### config.mk
export PLATFORM = ihp-sg13g2
export DESIGN_NAME = i2c_master_arbiter
export DESIGN_NICKNAME = d
export VERILOG_FILES = /design/src/rtl/i2c_pkg.sv /design/src/rtl/i2c_arb_watchdog.sv /design/src/rtl/i2c_master_arbiter.sv
export SDC_FILE = /design/constraint.sdc
export NUM_CORES = 1
export LEC_CHECK = 0
export BUFFER_PORTS_ARGS = -buffer_cell sg13g2_buf_1
export CORE_MARGIN = 20
export CORE_UTILIZATION = 45
export DETAILED_ROUTE_END_ITERATION = 8
export GPL_TIMING_DRIVEN = 0
export PLACE_DENSITY = 0.79
export RECOVER_POWER = 25
export SYNTH_ARGS = -nofsm -noshare
export SYNTH_HDL_FRONTEND = slang
export SYNTH_HIERARCHICAL = 1
export SYNTH_SLANG_ARGS = --single-unit
### constraint.sdc
create_clock -name clk -period 1.6 [get_ports clk]
set_input_delay 0.24 -clock clk [delete_from_list [all_inputs] [get_ports clk]]
set_output_delay 0.24 -clock clk [all_outputs]
set_load 0.05 [all_outputs]
### src/rtl/i2c_pkg.sv
// Shared definitions for the I2C master arbiter: state encoding, field widths,
// requester indices and the round-robin pick used at arbitration time.
package i2c_pkg;

   // Arbiter states; encoding is fixed so debug probes read the same everywhere.
   typedef enum logic [1:0] {
      StIdle  = 2'd0,
      StOwn   = 2'd1,
      StDrain = 2'd2,
      StForce = 2'd3
   } arb_state_e;

   // Width of the byte-count field, matches the master's N_Byte input.
   localparam int unsigned NBYTE_W = 6;

   // Requester indices into req/grant and the per-requester status vectors.
   localparam int unsigned REQ_REMOTE = 0;
   localparam int unsigned REQ_POLL   = 1;

   // One-hot winner for a non-empty request vector. On a tie the requester
   // that did not own the bus last time wins.
   function automatic logic [1:0] rr_pick(input logic [1:0] req_vec,
                                          input logic       last_owner);
      logic [1:0] pick;
      if (req_vec == 2'b11) begin
         pick = last_owner ? 2'b01 : 2'b10;
      end else begin
         pick = req_vec;
      end
      return pick;
   endfunction

endpackage

### src/rtl/i2c_arb_watchdog.sv
// Stall watchdog for the arbiter: counts cycles while enabled, clears on
// request, saturates at TIMEOUT_CYCLES-1 and flags expiry while parked there.
module i2c_arb_watchdog #(
   parameter int unsigned TIMEOUT_CYCLES = 2000000,
   parameter int unsigned TO_W           = 21
) (
   input  logic clk,
   input  logic reset,
   input  logic clr,
   input  logic en,
   output logic expire
);

   localparam logic [TO_W-1:0] CntLast = TO_W'(TIMEOUT_CYCLES - 1);

   logic [TO_W-1:0] cnt_q;
   logic [TO_W-1:0] cnt_d;

   // Next count: clear wins, otherwise count up and hold at the last value.
   always_comb begin
      cnt_d = cnt_q;
      if (clr) begin
         cnt_d = '0;
      end else if (en && (cnt_q != CntLast)) begin
         cnt_d = cnt_q + 1'b1;
      end
   end

   // Counter register.
   always_ff @(posedge clk or negedge reset) begin
      if (!reset) begin
         cnt_q <= '0;
      end else begin
         cnt_q <= cnt_d;
      end
   end

   assign expire = en & ~clr & (cnt_q == CntLast);

endmodule

### src/rtl/i2c_master_arbiter.sv
// Two-requester arbiter in front of the single I2C master engine. A grant
// covers a whole transaction; only the owner's command fields reach the
// master and only the owner sees the master's status. A watchdog forces a
// STOP and revokes the grant if the owner stalls the bus.
module i2c_master_arbiter #(
   parameter int unsigned NBYTE_W        = i2c_pkg::NBYTE_W,
   parameter int unsigned TIMEOUT_CYCLES = 2000000,
   parameter int unsigned TO_W           = 21
) (
   input  logic               clk,
   input  logic               reset,
   input  logic [1:0]         req,
   output logic [1:0]         grant,
   input  logic               r0_go,
   input  logic               r1_go,
   input  logic               r0_stop,
   input  logic               r1_stop,
   input  logic               r0_rw,
   input  logic               r1_rw,
   input  logic [NBYTE_W-1:0] r0_nbyte,
   input  logic [NBYTE_W-1:0] r1_nbyte,
   input  logic [6:0]         r0_dev,
   input  logic [6:0]         r1_dev,
   input  logic [7:0]         r0_ptr,
   input  logic [7:0]         r1_ptr,
   input  logic [7:0]         r0_wdata,
   input  logic [7:0]         r1_wdata,
   output logic [1:0]         done_o,
   output logic [1:0]         ready_o,
   output logic [1:0]         ack_o,
   output logic [7:0]         rdata_o,
   output logic [1:0]         timeout_o,
   output logic               m_go,
   output logic               m_stop,
   output logic               m_rw,
   output logic [NBYTE_W-1:0] m_nbyte,
   output logic [6:0]         m_dev,
   output logic [7:0]         m_ptr,
   output logic [7:0]         m_wdata,
   input  logic               m_done,
   input  logic               m_ready,
   input  logic               m_ack,
   input  logic [7:0]         m_rdata
);

   import i2c_pkg::*;

   arb_state_e state_q;
   logic [1:0] grant_q;
   logic       last_owner_q;
   logic [1:0] timeout_q;

   logic       owner_req;
   logic       wd_clr;
   logic       wd_en;
   logic       wd_expire;

   // Owner still holding its request line.
   assign owner_req = |(req & grant_q);

   // Watchdog only runs while a transaction is in flight; every master done
   // pulse and every fresh grant restart the stall window.
   assign wd_en  = (state_q == StOwn);
   assign wd_clr = (state_q != StOwn) | m_done;

   i2c_arb_watchdog #(
      .TIMEOUT_CYCLES (TIMEOUT_CYCLES),
      .TO_W           (TO_W)
   ) u_watchdog (
      .clk    (clk),
      .reset  (reset),
      .clr    (wd_clr),
      .en     (wd_en),
      .expire (wd_expire)
   );

   // Arbitration FSM: grant, round-robin memory and the timeout pulse.
   always_ff @(posedge clk or negedge reset) begin
      if (!reset) begin
         state_q      <= StIdle;
         grant_q      <= 2'b00;
         last_owner_q <= 1'b1;
         timeout_q    <= 2'b00;
      end else begin
         timeout_q <= 2'b00;
         case (state_q)
            StIdle: begin
               // A busy master keeps the bus where it is.
               if (m_ready && (req != 2'b00)) begin
                  grant_q <= rr_pick(req, last_owner_q);
                  state_q <= StOwn;
               end
            end
            StOwn: begin
               if (!owner_req) begin
                  state_q <= StDrain;
               end else if (wd_expire) begin
                  state_q   <= StForce;
                  timeout_q <= grant_q;
               end
            end
            StDrain, StForce: begin
               // Release only once the master has finished its STOP.
               if (m_ready) begin
                  grant_q      <= 2'b00;
                  last_owner_q <= grant_q[REQ_POLL];
                  state_q      <= StIdle;
               end
            end
            default: begin
               state_q <= StIdle;
               grant_q <= 2'b00;
            end
         endcase
      end
   end

   // Command mux onto the master, driven from the registered grant so a
   // non-owner's strobes can never leak through.
   always_comb begin
      m_go    = 1'b0;
      m_stop  = 1'b0;
      m_rw    = 1'b0;
      m_nbyte = '0;
      m_dev   = '0;
      m_ptr   = '0;
      m_wdata = '0;

      if (grant_q[REQ_POLL]) begin
         m_rw    = r1_rw;
         m_nbyte = r1_nbyte;
         m_dev   = r1_dev;
         m_ptr   = r1_ptr;
         m_wdata = r1_wdata;
      end else if (grant_q[REQ_REMOTE]) begin
         m_rw    = r0_rw;
         m_nbyte = r0_nbyte;
         m_dev   = r0_dev;
         m_ptr   = r0_ptr;
         m_wdata = r0_wdata;
      end

      case (state_q)
         StOwn: begin
            m_go   = grant_q[REQ_POLL] ? r1_go   : r0_go;
            m_stop = grant_q[REQ_POLL] ? r1_stop : r0_stop;
         end
         StDrain, StForce: begin
            // Hold STOP asserted until the master reports ready.
            m_go   = 1'b0;
            m_stop = 1'b1;
         end
         default: begin
            m_go   = 1'b0;
            m_stop = 1'b0;
         end
      endcase
   end

   // Status routing: only the owner's bit follows the master.
   always_comb begin
      done_o  = grant_q & {2{m_done}};
      ready_o = grant_q & {2{m_ready}};
      ack_o   = grant_q & {2{m_ack}};
   end

   assign rdata_o   = m_rdata;
   assign grant     = grant_q;
   assign timeout_o = timeout_q;

   grant_onehot_a : assert property (@(posedge clk) disable iff (!reset) $onehot0(grant_q));

   grant_stable_busy_a : assert property (@(posedge clk) disable iff (!reset)
      !m_ready |=> $stable(grant_q));

   timeout_single_a : assert property (@(posedge clk) disable iff (!reset)
      (timeout_q != 2'b00) |=> (timeout_q == 2'b00));

endmodule

### ihp-sg13g2_excerpts/config.mk
# Some lines of ihp-sg13g2/config.mk
# The design's config.mk overrides what is set with ?=.
export DONT_USE_CELLS += \
sg13g2_lgcp_1 \
sg13g2_sighold \
sg13g2_slgcp_1 \
sg13g2_dfrbp_2
export IO_PLACER_V ?= Metal2
export IO_PLACER_H ?= Metal3
export CORE_MARGIN ?= 17.5
export PLACE_DENSITY ?= 0.65
export MIN_ROUTING_LAYER    ?= Metal2
export MAX_ROUTING_LAYER    ?= Metal5
### ihp-sg13g2_excerpts/tech.lef
# Some lines of ihp-sg13g2/lef/sg13g2_tech.lef
LAYER Metal2
  TYPE ROUTING ;
  DIRECTION VERTICAL ;
  PITCH 0.48 ;
  WIDTH 0.20 ;
END Metal2
LAYER Metal3
  TYPE ROUTING ;
  DIRECTION HORIZONTAL ;
  PITCH 0.42 ;
  WIDTH 0.20 ;
END Metal3
LAYER Metal4
  TYPE ROUTING ;
  DIRECTION VERTICAL ;
  PITCH 0.48 ;
  WIDTH 0.20 ;
END Metal4
LAYER Metal5
  TYPE ROUTING ;
  DIRECTION HORIZONTAL ;
  PITCH 0.42 ;
  WIDTH 0.20 ;
END Metal5
# Some lines of ihp-sg13g2/lef/sg13g2_stdcell.lef
SITE CoreSite
  CLASS CORE ;
  SIZE 0.48 BY 3.78 ;
END CoreSite
### ihp-sg13g2_excerpts/setRC.tcl
# Some lines of ihp-sg13g2/setRC.tcl
# Resistance in kohm and capacitance in pF, per um of wire. Final timing uses extracted values instead.
set_layer_rc -layer Metal2 -resistance 2.53519E-03 -capacitance 1.69121E-04
set_layer_rc -layer Metal3 -resistance 1.54329E-03 -capacitance 1.82832E-04
set_layer_rc -layer Metal4 -resistance 6.31424E-04 -capacitance 1.66454E-04
set_layer_rc -layer Metal5 -resistance 6.84051E-04 -capacitance 8.57431E-05
set_wire_rc -signal -resistance 2.07259E-03 -capacitance 1.73072E-04
set_wire_rc -clock -resistance 2.48603E-03 -capacitance 1.44812E-04
### ihp-sg13g2_excerpts/cells.lib
/* Excerpt of the cell library that the flow read, with its values unchanged. Cells: for some kinds
   of gate, the type with the most total area after synthesis of run 1. Some cells of the worst
   setup path after layout of run 1 are included. Delay tables are given for some arcs of that path,
   cut to the rows and columns near its slews and loads. Other cells, attributes and tables are
   omitted. */
/* ihp-sg13g2/lib/sg13g2_stdcell_typ_1p20V_25C.lib */
library (sg13g2_stdcell_typ_1p20V_25C) {
  delay_model : table_lookup;
  capacitive_load_unit (1,pf);
  leakage_power_unit : "1pW";
  time_unit : "1ns";
  voltage_unit : "1V";
  input_threshold_pct_fall : 50;
  input_threshold_pct_rise : 50;
  nom_temperature : 25;
  nom_voltage : 1.2;
  output_threshold_pct_fall : 50;
  output_threshold_pct_rise : 50;
  slew_lower_threshold_pct_fall : 20;
  slew_lower_threshold_pct_rise : 20;
  slew_upper_threshold_pct_fall : 80;
  slew_upper_threshold_pct_rise : 80;
  operating_conditions (sg13g2_stdcell_typ_1p20V_25C) {
    process : 1;
    temperature : 25;
    voltage : 1.2;
  }
  lu_table_template (TIMING_DELAY_7x7ds1) {
    variable_1 : input_net_transition;
    variable_2 : total_output_net_capacitance;
  }
  cell (sg13g2_a21oi_1) {
    area : 9.072;
    cell_leakage_power : 114.477;
    pin (Y) {
      direction : "output";
      function : "!((A1*A2)+B1)";
    }
    pin (A1) {
      direction : "input";
      capacitance : 0.00301392;
    }
    pin (A2) {
      direction : "input";
      capacitance : 0.00304949;
    }
    pin (B1) {
      direction : "input";
      capacitance : 0.00287829;
    }
  }
  cell (sg13g2_and2_1) {
    area : 9.072;
    pin (X) {
      direction : "output";
      function : "(A*B)";
      timing () {
        related_pin : "A";
        timing_sense : positive_unate;
        timing_type : combinational;
        cell_rise (TIMING_DELAY_7x7ds1) {
          index_1 ("0.0186, 0.0966, 0.174, 0.3294");
          index_2 ("0.001, 0.0234, 0.039");
          values ( \
            "0.0662975, 0.135082, 0.178785", \
            "0.0984872, 0.168245, 0.211872", \
            "0.119611, 0.190195, 0.234048", \
            "0.149466, 0.222967, 0.266575" \
          );
        }
      }
    }
    pin (A) {
      direction : "input";
      capacitance : 0.00254256;
    }
    pin (B) {
      direction : "input";
      capacitance : 0.00253612;
    }
  }
  cell (sg13g2_buf_1) {
    area : 7.2576;
    pin (X) {
      direction : "output";
      function : "A";
      timing () {
        related_pin : "A";
        timing_sense : positive_unate;
        timing_type : combinational;
        cell_rise (TIMING_DELAY_7x7ds1) {
          index_1 ("0.0186, 0.0966, 0.174");
          index_2 ("0.0234, 0.039, 0.0648");
          values ( \
            "0.115315, 0.158891, 0.230819", \
            "0.149228, 0.192875, 0.26469", \
            "0.170779, 0.214343, 0.286279" \
          );
        }
      }
    }
    pin (A) {
      direction : "input";
      capacitance : 0.00226339;
    }
  }
  cell (sg13g2_buf_2) {
    area : 9.072;
    pin (X) {
      direction : "output";
      function : "A";
      timing () {
        related_pin : "A";
        timing_sense : positive_unate;
        timing_type : combinational;
        cell_rise (TIMING_DELAY_7x7ds1) {
          index_1 ("0.0186, 0.0966, 0.174");
          index_2 ("0.001, 0.0468, 0.078");
          values ( \
            "0.0560683, 0.126202, 0.169967", \
            "0.0935084, 0.164723, 0.20844", \
            "0.117733, 0.190429, 0.234213" \
          );
        }
      }
    }
    pin (A) {
      direction : "input";
      capacitance : 0.00261926;
    }
  }
  cell (sg13g2_buf_8) {
    area : 23.5872;
    pin (X) {
      direction : "output";
      function : "A";
      timing () {
        related_pin : "A";
        timing_sense : positive_unate;
        timing_type : combinational;
        cell_rise (TIMING_DELAY_7x7ds1) {
          index_1 ("0.0186, 0.0966");
          index_2 ("0.001, 0.1872, 0.312");
          values ( \
            "0.0558704, 0.128711, 0.172578", \
            "0.0936785, 0.167695, 0.211413" \
          );
        }
      }
    }
    pin (A) {
      direction : "input";
      capacitance : 0.00856578;
    }
  }
  cell (sg13g2_dfrbpq_1) {
    area : 48.9888;
    cell_leakage_power : 510.516;
    pin (Q) {
      direction : "output";
      function : "IQ";
      timing () {
        related_pin : "CLK";
        timing_sense : non_unate;
        timing_type : rising_edge;
        cell_rise (TIMING_DELAY_7x7ds1) {
          index_1 ("0.0186, 0.0966, 0.174");
          index_2 ("0.001, 0.0234");
          values ( \
            "0.156312, 0.221556", \
            "0.193883, 0.259702", \
            "0.219552, 0.28525" \
          );
        }
      }
    }
    pin (CLK) {
      direction : "input";
      capacitance : 0.00276968;
    }
    pin (D) {
      direction : "input";
      capacitance : 0.00141962;
    }
    pin (RESET_B) {
      direction : "input";
      capacitance : 0.00508666;
    }
    ff (IQ,IQN) {
      clear : "RESET_B'";
      clocked_on : "CLK";
      next_state : "D";
    }
  }
  cell (sg13g2_nand2_1) {
    area : 7.2576;
    cell_leakage_power : 81.2456;
    pin (Y) {
      direction : "output";
      function : "!(A*B)";
    }
    pin (A) {
      direction : "input";
      capacitance : 0.00288593;
    }
    pin (B) {
      direction : "input";
      capacitance : 0.00297812;
    }
  }
  cell (sg13g2_o21ai_1) {
    area : 9.072;
    cell_leakage_power : 126.64;
    pin (Y) {
      direction : "output";
      function : "!((A1+A2)*B1)";
    }
    pin (A1) {
      direction : "input";
      capacitance : 0.00337155;
    }
    pin (A2) {
      direction : "input";
      capacitance : 0.0033406;
    }
    pin (B1) {
      direction : "input";
      capacitance : 0.00320963;
    }
  }
}
# Word level (Yosys, flattened, before mapping)

Index checks and enable logic that the tools add are counted.
Widths: inputs -> output; s select.

Bits in registers: 28
Input bits: 79
Output and inout port bits: 50

Reductions and logical operators: 11
Add/subtract/negate cells: 1
Eq/ne operators: 10
Bitwise gates (word level): 8
Multiplexer cells: 28

Operators with widths:

| operator              | count |
|---|---|
| $mux 21               | 2 |
| $mux 8                | 4 |
| $add 21x1->21 const B | 1 |
| $eq 21x21->1 const B  | 1 |
| $ne 21x21->1 const B  | 1 |
| $mux 2                | 10 |
| $mux 7                | 2 |
| $mux 6                | 2 |
| $and 2x2->2           | 4 |
| $eq 2x2->1 const B    | 3 |
| $pmux 2 s3            | 1 |
| $reduce_and 3->1      | 2 |
| $reduce_bool 2->1     | 3 |
| $mux 1                | 5 |
| $ne 2x2->1 const B    | 2 |
| $pmux 2 s2            | 1 |
| $reduce_or 2->1       | 2 |
| $ne 3x3->1 const B    | 1 |
| $and 1x1->1           | 2 |
| $eq 2x1->1 const B    | 1 |
| $logic_and 1x1->1     | 2 |
| $logic_not 2->1       | 1 |
| $ne 2x1->1 const B    | 1 |
| $pmux 1 s2            | 1 |
| other kinds (3)       | 3 |

# Depth between registers and ports, before layout

Gate-level depths: netlist of run 1.

Depth in word-level cells: 8
Gate-level depth with buffers: 8
Gate-level depth less buffers: 7

# By module

Netlist of run 1, hierarchy kept.

By module, submodules not included:

| module             | area an instance (µm²) | instances | cells an instance |
|---|---|---|---|
| i2c_arb_watchdog   | 2142.8                 | 1         | 129 |
| i2c_master_arbiter | 1587.3                 | 1         | 150 |

# Worst setup path before layout of run 1

No wires, ideal clock.

Kind: register to output
Start point: register grant_q[0] (netlist: grant[0])
End point: output m_nbyte[0]
Path slack: 0.335 ns
Arrival time: 1.025 ns
Path buffers: 2
Stages on the path, launching flop included: 5
Path through: dfrbpq_1 > buf_8 > buf_2 > nand2_1 > o21ai_1

Word-level cells in the longest chain between the ends: 2

RTL lines:

| item                     | RTL line                  | RTL |
|---|---|---|
| start: declaration       | i2c_master_arbiter.sv:49  | `logic [1:0] grant_q;` |
| start signal: assignment | i2c_master_arbiter.sv:90  | `grant_q <= rr_pick(req, last_owner_q);` |
| $mux 6                   | i2c_master_arbiter.sv:135 | `end else if (grant_q[REQ_REMOTE]) begin` |
| $mux 6                   | i2c_master_arbiter.sv:129 | `if (grant_q[REQ_POLL]) begin` |
| end: declaration         | i2c_master_arbiter.sv:36  | `output logic [NBYTE_W-1:0] m_nbyte,` |

No other way between the ends.

# Final worst setup path of run 1

Start point: register grant_q[1] (netlist: grant[1])
End point: output done_o[1]

Word-level cells in the longest chain between the ends: 1

RTL lines:

| item             | RTL line                  | RTL |
|---|---|---|
| $and 2x2->2      | i2c_master_arbiter.sv:162 | `done_o = grant_q & {2{m_done}};` |
| end: declaration | i2c_master_arbiter.sv:28  | `output logic [1:0] done_o,` |

No other way between the ends.

# Use of the excerpt's cells after synthesis of run 1

Cells by type:

| cell                          | count | area (µm²) |
|---|---|---|
| dfrbpq_1                      | 28    | 1371.7 |
| nand2_1                       | 60    | 435.5 |
| o21ai_1                       | 41    | 372.0 |
| a21oi_1                       | 18    | 163.3 |
| and2_1                        | 17    | 154.2 |
| buf_1                         | 11    | 79.8 |
| buf_2                         | 8     | 72.6 |
| buf_8                         | 3     | 70.8 |
| types not in the excerpt (19) | 93    | 1010.4 |
| total                         | 279   | 3730.1 |

# Slew, load and delay along the final worst setup path of run 1

Loads are pin plus wire capacitance. Wire resistance can move a delay away from a plain table lookup.

Kind: register to output
Clock arrival at the launching flip-flop: 0.1942 ns

Arc by arc:

| cell     | arc      | edges        | input wire delay (ns) | slew at the input (ns) | fanout | load capacitance (pF) | arc delay (ns) | arrival at the output (ns) |
|---|---|---|---|---|---|---|---|---|
| dfrbpq_1 | CLK -> Q | rise -> rise | 0.0000                | 0.0457                 | 3      | 0.0198                | 0.2240         | 0.4182 |
| buf_8    | A -> X   | rise -> rise | 0.0002                | 0.0876                 | 3      | 0.0118                | 0.0936         | 0.5120 |
| buf_2    | A -> X   | rise -> rise | 0.0000                | 0.0227                 | 8      | 0.0435                | 0.1225         | 0.6346 |
| buf_2    | A -> X   | rise -> rise | 0.0002                | 0.0972                 | 3      | 0.0111                | 0.1094         | 0.7442 |
| buf_1    | A -> X   | rise -> rise | 0.0001                | 0.0364                 | 8      | 0.0383                | 0.1645         | 0.9089 |
| and2_1   | A -> X   | rise -> rise | 0.0002                | 0.1614                 | 1      | 0.0026                | 0.1213         | 1.0304 |
| buf_1    | A -> X   | rise -> rise | 0.0000                | 0.0298                 | 1      | 0.0531                | 0.2024         | 1.2328 |

Arrival time: 1.2336 ns
Data required time: 1.3600 ns
Path slack: 0.1264 ns

==> metrics.txt, run 1 <==
post-synthesis xor/xnor area fraction less than 1%; Worst Reg2Reg Path Length in Cells 9; final worst path period need 1470 ps; Slew headroom about 91%; I/O Buffers 120; main combinational cell family by area after synthesis simple AND/OR/NAND/NOR gates; Setup crit end done_o[1]; skew final 6.23 ps; crit share post-route 92.1%; max-fanout violation count 0; mux contribution to synthesized area 4.38%; clk sinks 28; Die Height 131 um; CP startpoint grant[1]$_DFFE_PN0P_; Root Buffer buf_4; CTS Buf Count 5; reg2reg start state_q[0]$_DFFE_PN0P_; Synth top area share 36.8%; fraction of layout cells with a size suffix above 1 12.7%; CP Capture Type output port; Metal4 routed WL 325 um; Static Leakage between 200 and 250 nW; post-DP HPWL 8800 um; Initial DRT Pass Iterations 4; Max Fclk 0.679 GHz; worst ir drop on vdd 9350 uV; gpl congestion 0.619; Simple-Gate Fraction of Synth Area 33.0%; CTS clk-pin slew, worst paths 50 ps; tap cells 0; R2R setup slack 130 ps; die footprint ~0.017 sq mm; Hold Vio Cnt, Final 0; Crit Path Category flop to output port; status complete, no violations; total wire length between 10000 and 15000 um; WP data required about 1400 ps; Synth area leaders dfrbpq_1 37%, nand2_1 12%, o21ai_1 10%; IO Pins around 130; # rows 23; Arrival @ worst endpoint ~1200 ps; Inserted Diodes 0; top cell type by total area after synthesis dfrbpq_1; # fillers ~450; Primary FF master, synth dfrbpq_1; cell count after placement 420; total gr overflow 0; max-capacitance violation count 0; type of element launching the critical path flop; syn nets 358; Mapped Avg Cell Area about 13 sq um; drt wl/cell 24.6 um; WHS 269 ps; RSZ-0062 raised after global routing no; vias in the first global route 2416; Max H-tree Level 2; Commonest cells post-synth 60 x nand2_1, 41 x o21ai_1, 28 x dfrbpq_1, 18 x a21oi_1, 17 x and2_1; post-synth cell types 27; Seq/Total Area, Yosys 36.8%; DRC 0; Total Routing Usage GR about 8.4%; Mapped Cells 279; first-pass GRT wire length 16300 um; synthesized area 0.00373 sq mm; Initial Utilization ~47%; worst r2r dst timeout_o[0]$_DFF_PN0_; CTS tree done; Metal3 wire len 4230 um; Cell Pwr Density between 600 and 700 mW/mm^2; drt initial violations about 100; worst-skew pair later-pin latency 200 ps; Core ar. 0.00789 sq mm; Slew @ Worst Pin 235 ps; clk buf depth 2; die outline width approximately 130 um; Layout Nets 507; Via density between 5 and 6; Max Slew Vio Count 0; cell with the most instances after synthesis nand2_1; largest net degree at the start of global routing 9; via count 2427; YS warnings 4; Compound-Gate Fraction of Synth Area 16.7%; Final Setup Violations 0; maximum fanout along the worst path 8; P&R area growth vs syn 31.2%; initial antenna violation count 0; post-route ant nets 0; Routed Metal2 length 5930 um; FF+latch count, synth 28; Finished Layout Cells 426; HP Class primary input to flop
## metrics by stage
step	area [sq um]	setup TNS [ps]	setup WS, ps	total power, mW	utilization, %
after detailed placement	4750	-191	-110	2.89	60.3
after CTS	4860	0	1.82	3.19	61.6
after global placement	4600	0	142	2.81	58.3
after floorplan	3730	0	335	2.41	-
final	4900	0	126	3.21	62.1
after global routing	4900	0	2.69	3.38	62.1
## worst min path at each step
stage	end	depth (start not counted)	startpoint	slack, ps
2_1_floorplan	last_owner_q$_DFFE_PN1P_	2	last_owner_q$_DFFE_PN1P_	270
5_1_grt	grant[0]$_DFFE_PN0P_	3	req[0]	270
3_3_place_gp	last_owner_q$_DFFE_PN1P_	2	last_owner_q$_DFFE_PN1P_	280
4_1_cts	grant[0]$_DFFE_PN0P_	3	req[0]	260
3_5_place_dp	last_owner_q$_DFFE_PN1P_	2	last_owner_q$_DFFE_PN1P_	290
6_report	grant[0]$_DFFE_PN0P_	3	req[0]	270
## worst max-delay path, cell delays in order, from the launching register on
cell and delay (ps):
dfrbpq_1 220, buf_8 90, buf_2 120, buf_2 110, buf_1 160, and2_1 120, buf_1 200
## where the power goes
part,switching (mW),internal [mW]
Clock,0.149,0.116
Sequential,0.0477,1.03
Combinational,1.30,0.558
Total,1.50,1.71
## what timing repair did
action                                 4_1_cts  5_1_grt
endpoints found under the hold margin        0        0
hold buffers                                 0        0
gates resized for setup                     15       16
pin swaps                                    0        0
setup endpoints to repair                   16       29
setup buffers                                1        0
cloned                                       0        0
## final cells by class
cell class	instances	area, sq um	share of cell area, %
Timing Repair Buffer	142	1080	22.1
Multi-Input combinational cell	217	2040	41.7
Buffer	26	281	5.74
Sequential cell	28	1370	28.1
Inverter	8	43.5	0.890
Clock buffer	5	72.6	1.48
## metal layers
layer   track usage, %  vias up  share of wire, %
Metal1               -     1271                 -
Metal3            11.8       62                40
Metal2            23.3     1094                57
Metal4               0        0               3.1
Metal5               0        -                 0
## flip-flops by register name (all words and copies together) (netlist names)
register          flops
last_owner_q          1
timeout_o             2
u_watchdog/cnt_q     21
state_q               2
grant                 2
## cells in the final DEF (no fill, tap or decap)
cell,count
nor2b_1,7
nand2_1,60
mux2_1,9
buf_1,124
nand4_1,7
a22oi_1,7
dfrbpq_1,27
buf_2,37
and4_1,6
and4_2,1
or3_1,4
nand3b_1,4
inv_1,8
buf_8,3
dfrbpq_2,1
nor3_1,5
nor3_2,1
a21o_1,1
nand3_1,8
and3_1,1
buf_4,9
nor2b_2,2
and2_1,17
nand2b_1,3
o21ai_1,41
nor2_1,13
nor4_1,1
a21oi_1,18
xnor2_1,1
## cell families after synthesis
family                 count (synthesis)
AO/OA/AOI/OAI                         67
XOR/XNOR                               1
buffers and inverters                 34
flip-flops                            28
multiplexers                           9
AND/OR/NAND/NOR                      140
No activity file was read; power rests on OpenSTA's default activity.
==> run 2: changes to the inputs <==
CORE_MARGIN = 18   (was 20)
PLACE_DENSITY = 0.81   (was 0.79)
==> metrics.txt, run 2 (same netlist as run 1, synthesis figures left out) <==
Layout Utilization 62.0%; Max Slew Vio Count 0; via count about 2400; Cell Pwr Density around 650 mW/mm^2; Initial Utilization 47.3%; die footprint 0.0161 sq mm; CTS Buf Count 5; fraction of layout cells with a size suffix above 1 10.5%; HP Class primary input to flop; drt initial violations 135; Critical-path top delay cell buf_1; total gr overflow 0; Max H-tree Level 2; P&R area growth vs syn 31.2%; Largest Register u_watchdog/cnt_q; gpl congestion ~0.61; RSZ-0062 raised after global routing no; CP Capture Type output port; CTS clk-pin slew, worst paths 50 ps; max-capacitance violation count 0; largest stage delay on the critical path 230 ps; drt wl/cell approximately 23 um; IO Pins 129; maximum fanout along the worst path 8; initial antenna violation count 0; total wire length 10000 um; Root Buffer buf_4; vias in the first global route 2342; Final Setup Violations 0; Hold Vio Cnt, Final 0; Layout Nets ~510; clk sinks 28; commonest cells after routing, fill and taps aside 135 x buf_1, 60 x nand2_1, 41 x o21ai_1; worst ir drop on vdd 15300 uV; Via density about 5.7; crit share post-route 92.5%; skew final 3.45 ps; largest net degree at the start of global routing 9; CP Cell Sequence buf_8, buf_2, buf_2, buf_1, o21ai_1, buf_1; first-pass GRT wire length between 15000 and 20000 um; post-DP HPWL 8390 um; status complete, no violations; # rows 23; Arrival @ worst endpoint 1240 ps; max-fanout violation count 0; clk buf depth 2; die outline width 127 um; Total Routing Usage GR 8.32%; Slew headroom between 90% and 100%; CTS tree done; Setup TNS 0 ps; Max Fclk 0.675 GHz; Crit Path Category flop to output port; Inserted Diodes 0; Worst Reg2Reg Path Length in Cells 9; DRC 0; Slew @ Worst Pin 237 ps; number of flip-flops in the largest register 21; type of element launching the critical path flop; Finished Layout Cells 428; cell count after placement 419; post-route ant nets 0; Hold Path Depth 3; Initial DRT Pass Iterations 4; Core ar. 0.00789 sq mm; Static Leakage 209 nW; Die Height 127 um; tap cells 0; worst-skew pair later-pin latency 200 ps; final worst path period need 1480 ps; most common cell after layout, fill and taps aside buf_1; WP data required 1360 ps; I/O Buffers 120
[run 2: what timing repair did]
action,in CTS,in global routing
hold buffers,0,0
gates resized for setup,3,19
setup buffers,2,2
setup endpoints to repair,5,30
[run 2: area by class of cell]
cell class                 instances  area, sq um
timing repair buffer             144         1080
buffer                            26          281
clock buffer                       5         72.6
multi-input combinational        217         2040
sequential                        28         1370
inverter                           8         43.5
fill                             434         2990
[run 2: worst max-delay path, delay by kind of cell (launching register included)]
kind            cells  cell delay [ps]
buf+inv             5              700
flops               1              210
compound gates      1              130
[run 2: final timing paths]
path	start	end	slack, ps
max	grant[1]$_DFFE_PN0P_	m_ptr[0]	120
min	req[1]	grant[1]$_DFFE_PN0P_	270
max reg2reg	u_watchdog/cnt_q[7]$_DFFE_PN0P_	timeout_o[1]$_DFF_PN0_	140
min reg2reg	last_owner_q$_DFFE_PN1P_	last_owner_q$_DFFE_PN1P_	310
max in group asynchronous	reset	grant[0]$_DFFE_PN0P_	630
min in group asynchronous	reset	u_watchdog/cnt_q[18]$_DFFE_PN0P_	410
[run 2: power by group]
group          total [mW]  internal (mW)  switching, mW
sequential           1.08           1.03         0.0442
clock               0.257          0.116          0.141
combinational        1.87          0.549           1.32
[run 2: through the flow]
step	hold slack [ps]	worst slack (ps)	total power, mW	area, sq um
after detailed placement	297	-17.2	2.88	4750
final	265	119	3.20	4890
after global routing	296	26.9	3.34	4890
after floorplan	270	335	2.41	3730
after CTS	257	1.23	3.15	4840
after global placement	289	117	2.80	4600
[run 2: metal layers]
metal | wire length, um | global-route usage (%)
Metal5 | 0 | 0
Metal4 | 199 | 0.0297
Metal3 | 3990 | 11.4
Metal2 | 5820 | 23.4
==> run 3: changes to the inputs <==
ABC_AREA = 1   (was default)
PLACE_DENSITY = 0.82   (was 0.81)
==> metrics.txt, run 3 <==
CP Capture Type flop; Largest Register u_watchdog/cnt_q; first-pass GRT wire length 14700 um; HP Class primary input to flop; synthesized area between 0.003 and 0.004 sq mm; Metal3 wire len 4830 um; cell family with most CP delay simple AND/OR/NAND/NOR gates; CTS Buf Count 5; Inserted Diodes 0; top cell type by total area after synthesis dfrbpq_1; switch share 46.8%; Slew @ Worst Pin 249 ps; Synth top area share 38.3%; gpl congestion 0.636; Metal4 routed WL 415 um; drt wl/cell 21.4 um; Static Leakage 200 nW; Routed Metal2 length approximately 4600 um; Initial Utilization 46.3%; total wire length 9900 um; post-route ant nets 0; initial antenna violation count 0; Layout Nets 543; Synth area leaders dfrbpq_1 38%, nand2_1 12%, inv_1 9.9%; die footprint 0.0157 sq mm; WP data required ~1700 ps; skew final 3.36 ps; Initial DRT Pass Iterations 4; worst-skew pair later-pin latency 200 ps; post-synth cell types 23; worst ir drop on vdd between 6000 and 7000 uV; via count about 2400; most common cell after layout, fill and taps aside buf_1; Commonest cells post-synth 65 x inv_1, 61 x nand2_1, 39 x o21ai_1, 28 x dfrbpq_1, 25 x nor2_1; CTS tree done; fraction of layout cells with a size suffix above 1 15.4%; largest net degree at the start of global routing 9; maximum fanout along the worst path 4; CTS clk-pin slew, worst paths 50 ps; Mapped Avg Cell Area 11.7 sq um; Max Fclk 0.623 GHz; Max H-tree Level 2; Clk pwr share 8.4%; max-fanout violation count 0; commonest cells after routing, fill and taps aside 128 x buf_1, 65 x inv_1, 60 x nand2_1; Arrival @ worst endpoint 1690 ps; IO Pins approximately 130; Die Height 125 um; # fillers 430; tap cells 0; cell with the most instances after synthesis inv_1; Switching Power 1.42 mW; clk buf depth 2; Final WS setup -6.25 ps; final worst path period need 1610 ps; cell count after placement 442; failing checks negative setup slack; P&R area growth vs syn 35.8%; Primary FF master, synth dfrbpq_1; Final Setup Violations 1; Finished Layout Cells ~460; total gr overflow 0; Hold Vio Cnt, Final 0; # rows 23; vias in the first global route 2315; syn nets 386; post-DP HPWL 8280 um; type of element launching the critical path flop; drt initial violations ~170; Crit Path Category flop to flop; number of flip-flops in the largest register 21; register share of total power 35.6%; Mapped Cells 307; Critical-path top delay cell dfrbpq_2; Combinational Power Share between 50% and 60%; crit share post-route 100%; DRC 0; P_int 1.61 mW; Via density 5.09; Max Slew Vio Count 0; I/O Buffers 120; Setup WS pre-CTS -197 ps; worst path bufs/invs 3; Seq/Total Area, Yosys 38.3%; clk sinks 28; YS warnings 4; FF+latch count, synth 28; Root Buffer buf_4; max-capacitance violation count 0; largest stage delay on the critical path 200 ps; Cell Pwr Density 624 mW/mm^2; Core ar. 0.00772 sq mm; Total Routing Usage GR 8.44%; Slew headroom 90.1%; CP Cell Sequence nand2_2, nor2_2, nand3_1, buf_4, nor3_2, nand3_1, nor3_2, nand3_1, nor3_2, buf_2, buf_1, nand2_1, and2_1; die outline width around 130 um; status complete, but fails checks
-- run 3: cell count changes in the layout (fill, tap and decap cells not counted), sizes merged, moves of 9 or more --
| cell | previous run | this run |
|---|---|---|
| a21oi | 18 | 9 |
| nand2 | 60 | 70 |
| mux2 | 9 | 0 |
| inv | 8 | 67 |
| and2 | 17 | 1 |
| nor3 | 6 | 26 |
| nor2 | 13 | 27 |
-- run 3: cell families after synthesis --
| group | Yosys count | share of synthesized area, % |
|---|---|---|
| flip-flops | 28 | 38.3 |
| AO/OA/AOI/OAI | 48 | 12.2 |
| AND/OR/NAND/NOR | 147 | 35.0 |
| buffers and inverters | 84 | 14.5 |
-- run 3: worst paths after layout --
check                      cells after the start                             from  slack, ps                          endpoint
setup / recovery                              13  u_watchdog/cnt_q[1]$_DFFE_PN0P_         -6  u_watchdog/cnt_q[17]$_DFFE_PN0P_
hold / removal                                 2                          m_ready        250            state_q[1]$_DFFE_PN0P_
setup reg to reg                              13  u_watchdog/cnt_q[1]$_DFFE_PN0P_         -6  u_watchdog/cnt_q[17]$_DFFE_PN0P_
hold reg to reg                                2         last_owner_q$_DFFE_PN1P_        320          last_owner_q$_DFFE_PN1P_
max in group asynchronous                      4                            reset        700            state_q[0]$_DFFE_PN0P_
min in group asynchronous                      2                            reset        340   u_watchdog/cnt_q[5]$_DFFE_PN0P_
-- run 3: area by class of cell --
| class | count | area, sq um | area share, % |
|---|---|---|---|
| Buffer | 17 | 147 | 3.03 |
| Inverter | 67 | 372 | 7.66 |
| Timing Repair Buffer | 150 | 1180 | 24.2 |
| Multi-Input combinational cell | 195 | 1710 | 35.3 |
| Clock buffer | 5 | 72.6 | 1.49 |
| Sequential cell | 28 | 1380 | 28.4 |
-- run 3: stage by stage --
stage | hold slack [ps] | util, % | area (sq um) | power, mW | TNS (ps)
finish | 251 | 62.9 | 4860 | 3.03 | -6.25
global route | 245 | 62.9 | 4860 | 3.18 | -389
CTS | 246 | 60.7 | 4680 | 2.98 | 0
detailed placement | 308 | 59.0 | 4560 | 2.68 | -394
global placement | 294 | 57.6 | 4450 | 2.60 | 0
floorplan | 278 | - | 3580 | 2.23 | 0
-- run 3: routing by layer --
layer,GRT usage [%],part of all wire [%]
Metal5,0,0.21
Metal4,0.0602,4.2
Metal3,14.6,49
Metal2,19.7,47
-- run 3: repair_timing --
| action | 4_1_cts | 5_1_grt |
|---|---|---|
| resized for setup | 22 | 21 |
| hold buffers | 0 | 0 |
| setup endpoints to repair | 22 | 37 |
| setup buffers | 1 | 14 |
| endpoints found under the hold margin | 0 | 0 |
| pin swaps | 1 | 4 |
-- run 3: power groups by stage --
stage / registers [mW] / logic, mW / clock network [mW]
2_1_floorplan: 1.12 / 1.11 / 0
3_3_place_gp: 1.09 / 1.51 / 0
3_5_place_dp: 1.09 / 1.59 / 0
4_1_cts: 1.08 / 1.64 / 0.263
5_1_grt: 1.08 / 1.81 / 0.288
6_report: 1.08 / 1.70 / 0.254
